File: config.mk
export PLATFORM = asap7
export DESIGN_NAME = wb_port_arbiter
export DESIGN_NICKNAME = d
export VERILOG_FILES = /design/src/rtl/wb_port_arbiter_pkg.sv /design/src/rtl/wb_port_arbiter_rr_pick.sv /design/src/rtl/wb_port_arbiter.sv
export SDC_FILE = /design/constraint.sdc
export NUM_CORES = 1
export LEC_CHECK = 0
export BUFFER_PORTS_ARGS = -buffer_cell BUFx2_ASAP7_75t_R
export CAP_MARGIN = 20
export CELL_PAD_IN_SITES_DETAIL_PLACEMENT = 1
export CELL_PAD_IN_SITES_GLOBAL_PLACEMENT = 1
export CORE_ASPECT_RATIO = 0.5
export CORE_MARGIN = 3
export CORE_UTILIZATION = 40
export CORNER = BC
export DETAILED_ROUTE_END_ITERATION = 6
export PLACE_DENSITY_LB_ADDON = 0.15
export RECOVER_POWER = 25
export SLEW_MARGIN = 40
export SYNTH_ARGS = -nofsm -noshare
export SYNTH_HDL_FRONTEND = slang
export SYNTH_SLANG_ARGS = --single-unit
export TNS_END_PERCENT = 10
File: constraint.sdc
# times in ps, capacitances in fF
create_clock -name clk -period 550 [get_ports clk]
set_clock_uncertainty 5 [all_clocks]
set_input_delay 110 -clock clk [delete_from_list [all_inputs] [get_ports clk]]
set_output_delay 110 -clock clk [all_outputs]
set_load 1 [all_outputs]
File: src/rtl/wb_port_arbiter_pkg.sv
// Shared writeback definitions: register index width, pipeline requester index,
// the generic writeback request record and a helper for the x0 write suppression.
package wb_pkg;

   localparam int REG_IDX_W = 5;
   localparam int REQ_PIPE  = 0;
   localparam int WB_XLEN   = 32;

   typedef struct packed {
      logic                 valid;
      logic [REG_IDX_W-1:0] rd;
      logic [WB_XLEN-1:0]   data;
   } wb_req_t;

   // A write to x0 completes the handshake but never reaches the register file.
   function automatic logic rd_writes(input logic [REG_IDX_W-1:0] rd);
      return rd != {REG_IDX_W{1'b0}};
   endfunction

endpackage

File: src/rtl/wb_port_arbiter_rr_pick.sv
// Rotating first-valid finder over requesters 1..NUM_REQ-1.
// The search starts at rr_ptr and wraps from NUM_REQ-1 back to 1; index 0 is never
// considered. Purely combinational so arbiters can fold it into their grant logic.
module wb_rr_pick #(
   parameter int NUM_REQ = 3,
   parameter int PTR_W   = $clog2(NUM_REQ)
) (
   input  logic [NUM_REQ-1:0] valid,
   input  logic [PTR_W-1:0]   rr_ptr,
   output logic               found,
   output logic [PTR_W-1:0]   idx
);

   int               pos_s;
   logic [PTR_W-1:0] pos_idx_s;
   logic             hit_s;

   // Walk the rotated order and latch the first valid requester seen.
   always_comb begin
      found     = 1'b0;
      idx       = {PTR_W{1'b0}};
      pos_s     = 0;
      pos_idx_s = {PTR_W{1'b0}};
      hit_s     = 1'b0;
      for (int off = 0; off < NUM_REQ - 1; off++) begin
         pos_s = int'(rr_ptr) - 1 + off;
         pos_s = (pos_s >= NUM_REQ - 1) ? (pos_s - (NUM_REQ - 1)) : pos_s;
         pos_s = pos_s + 1;
         pos_idx_s = PTR_W'(pos_s);
         hit_s     = valid[pos_idx_s];
         idx       = (!found && hit_s) ? pos_idx_s : idx;
         found     = found | hit_s;
      end
   end

endmodule

File: src/rtl/wb_port_arbiter.sv
// Register-file write-port arbiter. Requester 0 is the MEM/WB pipeline stage and wins
// by default; requesters 1..NUM_REQ-1 are multi-cycle units served round-robin and
// forced through (stalling the pipeline) after STARVE_LIMIT consecutive denials.
// The register-file write is registered: one write per cycle, latency 1.
// Optional build macro WB_HAZARD_CHK_EN adds a sticky err_o flag for two valid
// requesters presenting the same nonzero destination register.
module wb_port_arbiter
   import wb_pkg::*;
#(
   parameter int NUM_REQ      = 3,
   parameter int XLEN         = 32,
   parameter int STARVE_LIMIT = 4
) (
   input  logic                         clk,
   input  logic                         rst_n,
   input  logic [NUM_REQ-1:0]           req_valid_i,
   input  logic [NUM_REQ*REG_IDX_W-1:0] req_rd_i,
   input  logic [NUM_REQ*XLEN-1:0]      req_data_i,
   output logic [NUM_REQ-1:0]           req_ready_o,
   output logic                         stall_o,
   output logic                         rf_we_o,
   output logic [REG_IDX_W-1:0]         rf_rd_o,
   output logic [XLEN-1:0]              rf_data_o
`ifdef WB_HAZARD_CHK_EN
   ,output logic                        err_o
`endif
);

   localparam int PTR_W = $clog2(NUM_REQ);
   localparam int CNT_W = $clog2(STARVE_LIMIT + 1);

   logic [PTR_W-1:0]     rr_ptr_r;
   logic [CNT_W-1:0]     starve_cnt_r;
   logic                 cand_found_s;
   logic [PTR_W-1:0]     cand_idx_s;
   logic                 starve_full_s;
   logic [NUM_REQ-1:0]   grant_s;
   logic [PTR_W-1:0]     gidx_s;
   logic                 xfer_s;
   logic                 stall_s;
   logic                 unit_grant_s;
   logic [REG_IDX_W-1:0] sel_rd_s;
   logic [XLEN-1:0]      sel_data_s;

   wb_rr_pick #(
      .NUM_REQ (NUM_REQ),
      .PTR_W   (PTR_W)
   ) u_rr_pick (
      .valid  (req_valid_i),
      .rr_ptr (rr_ptr_r),
      .found  (cand_found_s),
      .idx    (cand_idx_s)
   );

   assign starve_full_s = (starve_cnt_r == CNT_W'(STARVE_LIMIT));
   assign unit_grant_s  = xfer_s && !grant_s[REQ_PIPE];
   assign req_ready_o   = grant_s;
   assign stall_o       = stall_s;

   // Grant decision: starved unit first, then the pipeline, then any waiting unit.
   always_comb begin
      grant_s = {NUM_REQ{1'b0}};
      gidx_s  = {PTR_W{1'b0}};
      xfer_s  = 1'b0;
      stall_s = 1'b0;
      if (starve_full_s && cand_found_s) begin
         grant_s[cand_idx_s] = 1'b1;
         gidx_s              = cand_idx_s;
         xfer_s              = 1'b1;
         stall_s             = req_valid_i[REQ_PIPE];
      end else if (req_valid_i[REQ_PIPE]) begin
         grant_s[REQ_PIPE] = 1'b1;
         gidx_s            = PTR_W'(REQ_PIPE);
         xfer_s            = 1'b1;
      end else if (cand_found_s) begin
         grant_s[cand_idx_s] = 1'b1;
         gidx_s              = cand_idx_s;
         xfer_s              = 1'b1;
      end else begin
         xfer_s = 1'b0;
      end
   end

   // Route the granted requester's destination and data towards the write register.
   always_comb begin
      sel_rd_s   = {REG_IDX_W{1'b0}};
      sel_data_s = {XLEN{1'b0}};
      for (int k = 0; k < NUM_REQ; k++) begin
         sel_rd_s   = (gidx_s == PTR_W'(k)) ? req_rd_i[k*REG_IDX_W +: REG_IDX_W] : sel_rd_s;
         sel_data_s = (gidx_s == PTR_W'(k)) ? req_data_i[k*XLEN +: XLEN] : sel_data_s;
      end
   end

   // Starvation counter and round-robin pointer for the multi-cycle units.
   always_ff @(posedge clk or negedge rst_n) begin
      if (!rst_n) begin
         starve_cnt_r <= {CNT_W{1'b0}};
         rr_ptr_r     <= PTR_W'(1);
      end else begin
         if (cand_found_s && grant_s[REQ_PIPE]) begin
            starve_cnt_r <= starve_full_s ? starve_cnt_r : (starve_cnt_r + CNT_W'(1));
         end else if (!cand_found_s || unit_grant_s) begin
            starve_cnt_r <= {CNT_W{1'b0}};
         end else begin
            starve_cnt_r <= starve_cnt_r;
         end
         if (unit_grant_s) begin
            rr_ptr_r <= (gidx_s == PTR_W'(NUM_REQ - 1)) ? PTR_W'(1) : (gidx_s + PTR_W'(1));
         end else begin
            rr_ptr_r <= rr_ptr_r;
         end
      end
   end

   // Registered register-file write; address and data hold when nothing transfers.
   always_ff @(posedge clk or negedge rst_n) begin
      if (!rst_n) begin
         rf_we_o   <= 1'b0;
         rf_rd_o   <= {REG_IDX_W{1'b0}};
         rf_data_o <= {XLEN{1'b0}};
      end else if (xfer_s) begin
         rf_we_o   <= rd_writes(sel_rd_s);
         rf_rd_o   <= sel_rd_s;
         rf_data_o <= sel_data_s;
      end else begin
         rf_we_o   <= 1'b0;
         rf_rd_o   <= rf_rd_o;
         rf_data_o <= rf_data_o;
      end
   end

`ifdef WB_HAZARD_CHK_EN
   logic hazard_s;

   // Detect two valid requesters targeting the same nonzero register.
   always_comb begin
      hazard_s = 1'b0;
      for (int i = 0; i < NUM_REQ; i++) begin
         for (int j = i + 1; j < NUM_REQ; j++) begin
            hazard_s = hazard_s | (req_valid_i[i] && req_valid_i[j] &&
                       (req_rd_i[i*REG_IDX_W +: REG_IDX_W] == req_rd_i[j*REG_IDX_W +: REG_IDX_W]) &&
                       rd_writes(req_rd_i[i*REG_IDX_W +: REG_IDX_W]));
         end
      end
   end

   // Sticky hazard flag, cleared only by reset.
   always_ff @(posedge clk or negedge rst_n) begin
      if (!rst_n) begin
         err_o <= 1'b0;
      end else begin
         err_o <= err_o | hazard_s;
      end
   end
`endif

endmodule

File: asap7_excerpts/config.mk
# From asap7/config.mk (excerpt)
# The design's config.mk overrides what is set with ?=.
export DONT_USE_CELLS          = *x1p*_ASAP7* *xp*_ASAP7*
export DONT_USE_CELLS          += SDF* ICG*
export IO_PLACER_H             ?= M4
export IO_PLACER_V             ?= M5
export MIN_ROUTING_LAYER       ?= M2
export MIN_CLK_ROUTING_LAYER   ?= M4
export MAX_ROUTING_LAYER       ?= M7
File: asap7_excerpts/tech.lef
# From asap7/lef/asap7_tech_1x_201209.lef (excerpt)
LAYER M1
  TYPE ROUTING ;
  DIRECTION VERTICAL ;
  PITCH 0.036 ;
  WIDTH 0.018 ;
END M1
LAYER M2
  TYPE ROUTING ;
  DIRECTION HORIZONTAL ;
  WIDTH 0.018 ;
  PITCH 0.045 0.036 ;
END M2
LAYER M3
  TYPE ROUTING ;
  DIRECTION VERTICAL ;
  PITCH 0.036 ;
  WIDTH 0.018 ;
END M3
LAYER M4
  TYPE ROUTING ;
  DIRECTION HORIZONTAL ;
  PITCH 0.048 ;
  WIDTH 0.024 ;
END M4
LAYER M5
  TYPE ROUTING ;
  DIRECTION VERTICAL ;
  PITCH 0.048 ;
  WIDTH 0.024 ;
END M5
LAYER M6
  TYPE ROUTING ;
  DIRECTION HORIZONTAL ;
  PITCH 0.064 ;
  WIDTH 0.032 ;
END M6
LAYER M7
  TYPE ROUTING ;
  DIRECTION VERTICAL ;
  PITCH 0.064 ;
  WIDTH 0.032 ;
  TYPE ROUTING ;
  DIRECTION VERTICAL ;
END M7
# From asap7/lef/asap7sc7p5t_28_R_1x_220121a.lef (excerpt)
SITE asap7sc7p5t
  CLASS CORE ;
  SIZE 0.054 BY 0.270 ;
END asap7sc7p5t
File: asap7_excerpts/setRC.tcl
# From asap7/setRC.tcl (excerpt)
# kohm/um and fF/um, for estimates until the routed wires are extracted.
set_layer_rc -layer M2 -resistance 4.62311E-02 -capacitance 1.84542E-01
set_layer_rc -layer M3 -resistance 3.63251E-02 -capacitance 1.53955E-01
set_layer_rc -layer M4 -resistance 2.03083E-02 -capacitance 1.89434E-01
set_layer_rc -layer M5 -resistance 1.93005E-02 -capacitance 1.71593E-01
set_layer_rc -layer M6 -resistance 1.18619E-02 -capacitance 1.76146E-01
set_layer_rc -layer M7 -resistance 1.25311E-02 -capacitance 1.47030E-01
set_wire_rc -signal -resistance 3.23151E-02 -capacitance 1.73323E-01
set_wire_rc -clock -resistance 5.13971E-02 -capacitance 1.44549E-01
File: asap7_excerpts/cells.lib
/* Excerpt of the cell library that the flow read, with its values unchanged. Cells: for some kinds
   of gate, the type with the most instances after synthesis. It also covers part of the worst setup
   path after layout. Some of that path's arcs have their delay table, in full. Where several tables
   fit an arc's edges, the slowest sets its delay; tables that set no delay on this path are left
   out. Units and nominal conditions, the same in each file, are given once. Everything else is left
   out. */
/* asap7/lib/NLDM/asap7sc7p5t_AO_RVT_FF_nldm_211120.lib.gz */
library (asap7sc7p5t_AO_RVT_FF_nldm_211120) {
  delay_model : table_lookup;
  capacitive_load_unit (1,ff);
  leakage_power_unit : "1pW";
  time_unit : "1ps";
  voltage_unit : "1V";
  nom_temperature : 0;
  nom_voltage : 0.77;
  operating_conditions (PVT_0P77V_0C) {
    process : 1;
    temperature : 0;
    voltage : 0.77;
  }
  lu_table_template (delay_template_7x7_x1) {
    variable_1 : input_net_transition;
    variable_2 : total_output_net_capacitance;
  }
  cell (AO21x1_ASAP7_75t_R) {
    area : 0.08748;
    leakage_power () {
      value : 82.0151;
    }
    pin (Y) {
      direction : output;
      function : "(A1 * A2) + (B)";
      timing () {
        related_pin : "B";
        timing_sense : positive_unate;
        timing_type : combinational;
        when : "(!A1 * A2)";
        cell_rise (delay_template_7x7_x1) {
          index_1 ("5, 10, 20, 40, 80, 160, 320");
          index_2 ("0.72, 1.44, 2.88, 5.76, 11.52, 23.04, 46.08");
          values ( \
            "10.343, 12.4777, 16.3956, 24.0208, 39.1377, 69.298, 129.574", \
            "11.8318, 13.9384, 17.8686, 25.4949, 40.6422, 70.8095, 131.094", \
            "13.9533, 16.1035, 20.0729, 27.7224, 42.8609, 73.0289, 133.312", \
            "16.7949, 18.9545, 22.9151, 30.5959, 45.7958, 75.9679, 136.258", \
            "20.3276, 22.5761, 26.5879, 34.2678, 49.4493, 79.7124, 140.036", \
            "24.4726, 26.9243, 31.0385, 38.7229, 53.9251, 84.197, 144.622", \
            "28.6874, 31.5124, 35.9731, 43.7917, 58.9716, 89.3005, 149.705" \
          );
        }
      }
    }
    pin (A1) {
      direction : input;
      capacitance : 0.620008;
      rise_capacitance : 0.620008;
      fall_capacitance : 0.611597;
    }
    pin (A2) {
      direction : input;
      capacitance : 0.634173;
      rise_capacitance : 0.634173;
      fall_capacitance : 0.634001;
    }
    pin (B) {
      direction : input;
      capacitance : 0.634463;
      rise_capacitance : 0.626818;
      fall_capacitance : 0.634463;
    }
  }
}
/* asap7/lib/NLDM/asap7sc7p5t_INVBUF_RVT_FF_nldm_220122.lib.gz */
library (asap7sc7p5t_INVBUF_RVT_FF_nldm_211120) {
  lu_table_template (delay_template_7x7_x1) {
    variable_1 : input_net_transition;
    variable_2 : total_output_net_capacitance;
  }
  cell (BUFx2_ASAP7_75t_R) {
    area : 0.0729;
    pin (Y) {
      direction : output;
      function : "A";
      timing () {
        related_pin : "A";
        timing_sense : positive_unate;
        timing_type : combinational;
        cell_rise (delay_template_7x7_x1) {
          index_1 ("5, 10, 20, 40, 80, 160, 320");
          index_2 ("1.44, 2.88, 5.76, 11.52, 23.04, 46.08, 92.16");
          values ( \
            "12.833, 15.1458, 19.2469, 27.0069, 42.2618, 72.6543, 133.354", \
            "14.375, 16.6819, 20.7855, 28.5441, 43.7948, 74.1835, 134.892", \
            "17.1077, 19.4002, 23.4934, 31.2509, 46.5124, 76.8973, 137.61", \
            "20.8177, 23.184, 27.2907, 35.1222, 50.3904, 80.7705, 141.482", \
            "25.6039, 28.1015, 32.3042, 40.0777, 55.4388, 85.8452, 146.558", \
            "31.6728, 34.398, 38.8072, 46.5747, 61.8341, 92.0182, 152.527", \
            "38.4882, 41.6179, 46.4592, 54.3858, 69.8277, 100.137, 160.306" \
          );
        }
      }
    }
    pin (A) {
      direction : input;
      capacitance : 0.577042;
      rise_capacitance : 0.577042;
      fall_capacitance : 0.576706;
    }
  }
  cell (INVx1_ASAP7_75t_R) {
    area : 0.04374;
    leakage_power () {
      value : 32.6162;
    }
    pin (Y) {
      direction : output;
      function : "!A";
    }
    pin (A) {
      direction : input;
      capacitance : 0.683716;
      rise_capacitance : 0.683678;
      fall_capacitance : 0.683716;
    }
  }
}
/* asap7/lib/NLDM/asap7sc7p5t_SIMPLE_RVT_FF_nldm_211120.lib.gz */
library (asap7sc7p5t_SIMPLE_RVT_FF_nldm_250407) {
  lu_table_template (delay_template_7x7) {
    variable_1 : input_net_transition;
    variable_2 : total_output_net_capacitance;
  }
  cell (AND2x2_ASAP7_75t_R) {
    area : 0.08748;
    cell_leakage_power : 91.3895;
    leakage_power () {
      value : 91.3895;
    }
    pin (Y) {
      direction : output;
      function : "(A * B)";
      timing () {
        related_pin : "B";
        timing_sense : positive_unate;
        timing_type : combinational;
        cell_rise (delay_template_7x7) {
          index_1 ("5, 10, 20, 40, 80, 160, 320");
          index_2 ("1.44, 2.88, 5.76, 11.52, 23.04, 46.08, 92.16");
          values ( \
            "14.5526, 17.064, 21.3821, 29.3052, 44.6323, 75.0805, 135.871", \
            "16.0074, 18.5079, 22.8394, 30.7643, 46.0984, 76.553, 137.348", \
            "18.674, 21.1732, 25.5252, 33.439, 48.7714, 79.2408, 140.036", \
            "22.2, 24.7497, 29.1523, 37.1895, 52.5519, 83.0027, 143.811", \
            "26.787, 29.3834, 33.8191, 41.8233, 57.2419, 87.7866, 148.593", \
            "32.2677, 35.0826, 39.6322, 47.6557, 62.9111, 93.4601, 154.605", \
            "38.3376, 41.5458, 46.4652, 54.6509, 69.957, 100.328, 161.188" \
          );
        }
      }
    }
    pin (A) {
      direction : input;
      capacitance : 0.565527;
      rise_capacitance : 0.565527;
      fall_capacitance : 0.554236;
    }
    pin (B) {
      direction : input;
      capacitance : 0.577011;
      rise_capacitance : 0.576139;
      fall_capacitance : 0.577011;
    }
  }
}
/* asap7/lib/NLDM/asap7sc7p5t_SEQ_RVT_FF_nldm_220123.lib */
library (asap7sc7p5t_SEQ_RVT_FF_nldm_220123) {
  cell (DFFASRHQNx1_ASAP7_75t_R) {
    area : 0.37908;
    leakage_power () {
      value : 190.671;
    }
    pin (QN) {
      direction : output;
      function : "IQN";
    }
    pin (CLK) {
      direction : input;
      capacitance : 0.503152;
      rise_capacitance : 0.503152;
      fall_capacitance : 0.502958;
    }
    pin (D) {
      direction : input;
      capacitance : 0.623429;
      rise_capacitance : 0.623429;
      fall_capacitance : 0.620511;
    }
    pin (RESETN) {
      direction : input;
      capacitance : 0.802909;
      rise_capacitance : 0.802909;
      fall_capacitance : 0.800303;
    }
    pin (SETN) {
      direction : input;
      capacitance : 1.16446;
      rise_capacitance : 1.16211;
      fall_capacitance : 1.16446;
    }
    ff (IQN,IQNN) {
      clear : "!SETN";
      clocked_on : "CLK";
      next_state : "!D";
      preset : "!RESETN";
    }
  }
}
==> Cells and area after synthesis, for the excerpt's cell types <==
{ "synth_cell_usage": {"columns": ["cell", "n", "area_um2"], "rows": [
  ["AND2x2", 98, 8.573],
  ["DFFASRHQNx1", 43, 16.300],
  ["INVx1", 42, 1.837],
  ["AO21x1", 36, 3.149],
  ["BUFx2", 19, 1.385],
  ["types not in the excerpt (24)", 111, 15.192],
  ["all cells", 349, 46.437]
]} }

==> Worst setup path after layout, arc by arc <==
With extracted wires. A load is pins plus wire; the timer also models wire resistance, so a delay can differ from the table's value at that load.
{ "layout_launch": {"path_type": "input to output", "input_arrival_ps": 110.0} }
{ "layout_path_arcs": {"columns": ["cell", "arc", "edge_in_out", "input_wire_delay_ps", "input_transition_ps", "output_load_fF", "arc_delay_ps"], "rows": [
  ["BUFx2", "A->Y", "rise->rise", 0.1, 0.2, 11.54, 24.1],
  ["AND2x2", "B->Y", "rise->rise", 1.1, 39.9, 0.73, 20.9],
  ["AO21x1", "B->Y", "rise->rise", 0.1, 7.1, 1.02, 11.8],
  ["AO211x2", "A2->Y", "rise->rise", 0.1, 9.6, 27.11, 45.7],
  ["INVx3", "A->Y", "rise->fall", 20.0, 111.5, 14.58, 32.3],
  ["BUFx2", "A->Y", "fall->fall", 7.7, 57.8, 1.46, 25.8]
]} }
{ "layout_capture": {"arrival_ps": 299.8, "required_time_ps": 435.0, "path_slack_ps": 135.2} }

==> impl_metrics.json <==
{
  "drive_gt1_share_pct": 65.55,
  "ctsHtreeMaxLevel": 2,
  "vias_per_cell": 6.184,
  "yosysSeqAreaShare_pct": 35.10,
  "start_util_pct": 41.98,
  "startpoint_type": "input port",
  "dr_wl_m3_um": 565,
  "vias": 3655,
  "netlist_area_um2": 46.44,
  "cap_viol_max_count": 0,
  "die_h_um": 13.62,
  "final_util_pct": 55.09,
  "ys_types": 29,
  "status": "complete, no violations",
  "cts_tree": "built",
  "antenna_left": 0,
  "coreArea_um2": 110.6,
  "powerDensity_mw_per_mm2": 9026,
  "fin_nets": 653,
  "reg2reg_slack_ps": 239,
  "numPortBuffers": 157,
  "cts_root_buf": "BUFx4",
  "n_fill_cell": 875,
  "placed_cells": 582,
  "dieArea_um2": 289.2,
  "route.m4.wl_um": 180,
  "p_leak_uw": 0.03338,
  "yosys_warnings": 1,
  "rsz0062_at_grt": "false",
  "finalCritPeriodShare_pct": 75.41,
  "hold_buffers": 0,
  "cts_setup_buffers": 0,
  "grt_start_max_net_pins": 44,
  "grt_use_total_pct": 5.838,
  "cp_data_arrival_time_ps": 300,
  "clock_path_buffers": 2,
  "worstSetupPathType": "input port to output pin",
  "wl_m2_um": 463,
  "stdcell_count": 591,
  "syn_avg_cell_area_um2": 0.1331,
  "cp.required_ps": 435,
  "grt_first_pass_wirelength_um": 2058,
  "area_growth_pct": 31.24,
  "synth-seq-cells": 43,
  "clock.fmax_mhz": 2411,
  "slew_viol_final": 0,
  "clock_latency_ps": 43,
  "synth_area_leaders": "DFFASRHQNx1 35%, AND2x2 18%, OA31x2 15%",
  "place_hpwl_um": 1193,
  "ir_drop_mv": 2.134,
  "regArea_um2": 16.30,
  "worst_pin_slew_ps": 152.0,
  "firstDrtPassIters": 4,
  "remaining_drc_errors": 0,
  "path_clk_slew_ps": 18,
  "place_congestion": 0.5316,
  "hold_viol": 0,
  "rows": 27,
  "fp.dieW_um": 21.24,
  "setup_viol": 0,
  "first_iter_violations": 71,
  "grt_pass1_vias": 3747,
  "routed_wirelength_um": 1423,
  "syn_inst": 349,
  "cts_buffers": 5,
  "cts_resized": 0,
  "critPathMaxFanout": 34,
  "p_total_uw": 550.1,
  "multiInputGateArea_um2": 26.39,
  "wl_per_cell_um": 2.408,
  "min_path_type": "register to register",
  "io_pins": 158,
  "crit_path_end_kind": "output pin",
  "overflow": 0,
  "diodes": 0,
  "final.setup.tns_ps": 0,
  "cts.sink_count": 43,
  "period_needed_ps": 414.8,
  "yosysTopAreaCell": "DFFASRHQNx1",
  "relSlewSlack_pct": 52.49,
  "yosysTopAreaCellShare_pct": 35.10
}
## final timing paths
kind	from	to	depth (start not counted)
hold reg to reg	rr_ptr_r[0]	rr_ptr_r[0]	1
min in group asynchronous	rst_n	rf_data_o[31]	1
setup reg to reg	rr_ptr_r[1]	rf_data_o[13]	8
hold / removal	rr_ptr_r[0]	rr_ptr_r[0]	1
setup / recovery	req_valid_i[0]	req_ready_o[1]	6
max in group asynchronous	rst_n	rr_ptr_r[0]	1
## flip-flops by register name, summed over array words and instances (netlist names)
| register | cells |
|---|---|
| rr_ptr_r | 2 |
| starve_cnt_r | 3 |
| rf_data_o | 32 |
| rf_we_o | 1 |
| rf_rd_o | 5 |
## synthesized netlist by cell type
| cell | count |
|---|---|
| AND4x1 | 2 |
| BUFx2 | 19 |
| BUFx6f | 1 |
| AND2x2 | 98 |
| AO211x2 | 2 |
| OR4x1 | 1 |
| AND3x1 | 4 |
| NAND2x2 | 3 |
| OAI21x1 | 2 |
| INVx2 | 1 |
| OR2x2 | 34 |
| NOR2x1 | 2 |
| BUFx3 | 1 |
| INVx1 | 42 |
| OA21x2 | 7 |
| BUFx4f | 1 |
| AOI21x1 | 1 |
| NAND3x1 | 1 |
| NAND2x1 | 1 |
| OR3x1 | 6 |
| INVx3 | 1 |
| DFFASRHQNx1 | 43 |
| AO222x2 | 4 |
| XOR2x2 | 1 |
| TIEHIx1 | 1 |
| OA31x2 | 32 |
| OA211x2 | 1 |
| AO21x1 | 36 |
| AO221x1 | 1 |
## layout by cell type (no fill, tap or decap)
cell,n
OA211x2,1
AOI21x1,1
NAND3x1,1
OR3x1,6
NAND2x1,1
AND4x1,2
DFFASRHQNx1,43
OA31x2,32
OR4x1,1
OA21x2,7
INVx2,1
TIEHIx1,43
XOR2x2,1
OAI21x1,2
BUFx3,2
OR2x2,34
BUFx4,5
INVx3,1
NOR2x1,2
INVx1,42
BUFx2,157
AO221x1,1
BUFx8,1
NAND2x2,3
AO222x2,4
BUFx12,1
BUFx6f,2
AO21x1,36
AND3x1,4
AO211x2,2
AND2x2,98
## area by class of cell
type	count	area share, %
multi-input cells	239	43.30
flip-flops and latches	43	26.75
inverters	44	3.230
repair buffers	161	19.55
well taps	54	2.584
clock buffers	7	1.507
tie cells	43	3.086
## through the flow
stage          setup WS, ps  hold slack (ps)  area (um^2)
4_1_cts               139.1            48.73        60.65
3_5_place_dp          138.8            48.28        59.73
3_3_place_gp          143.3            48.66        59.73
2_1_floorplan         210.7            44.76        48.27
6_report              135.2            48.83        60.94
5_1_grt               126.7            51.02        60.94
## report_power, final
part           switching, uW  internal (uW)
logic                    125            158
registers               19.0            167
clock network           37.9           42.2
## worst max-delay path: stages
cell and delay [ps]:
BUFx2 24, AND2x2 21, AO21x1 12, AO211x2 46, INVx3 32, BUFx2 26
## per-layer routing
layer / GRT usage, % / up-vias
M1: - / 1463
M2: 9.864 / 1873
M3: 10.31 / 207
M4: 3.955 / 110
M5: 4.998 / 2
M6: 0 / 0
M7: 0 / -
## cell families (layout without fill, tap and decap cells)
family          count (synthesis)  after routing  synth area share [%]
flops                          43             43                 35.10
other cells                     1             43               0.09419
buf+inv                        66            212                 7.975
simple gates                  152            152                 29.26
xor+xnor                        1              1                0.3454
compound gates                 86             86                 27.22
Power figures use the tool's default switching activity.
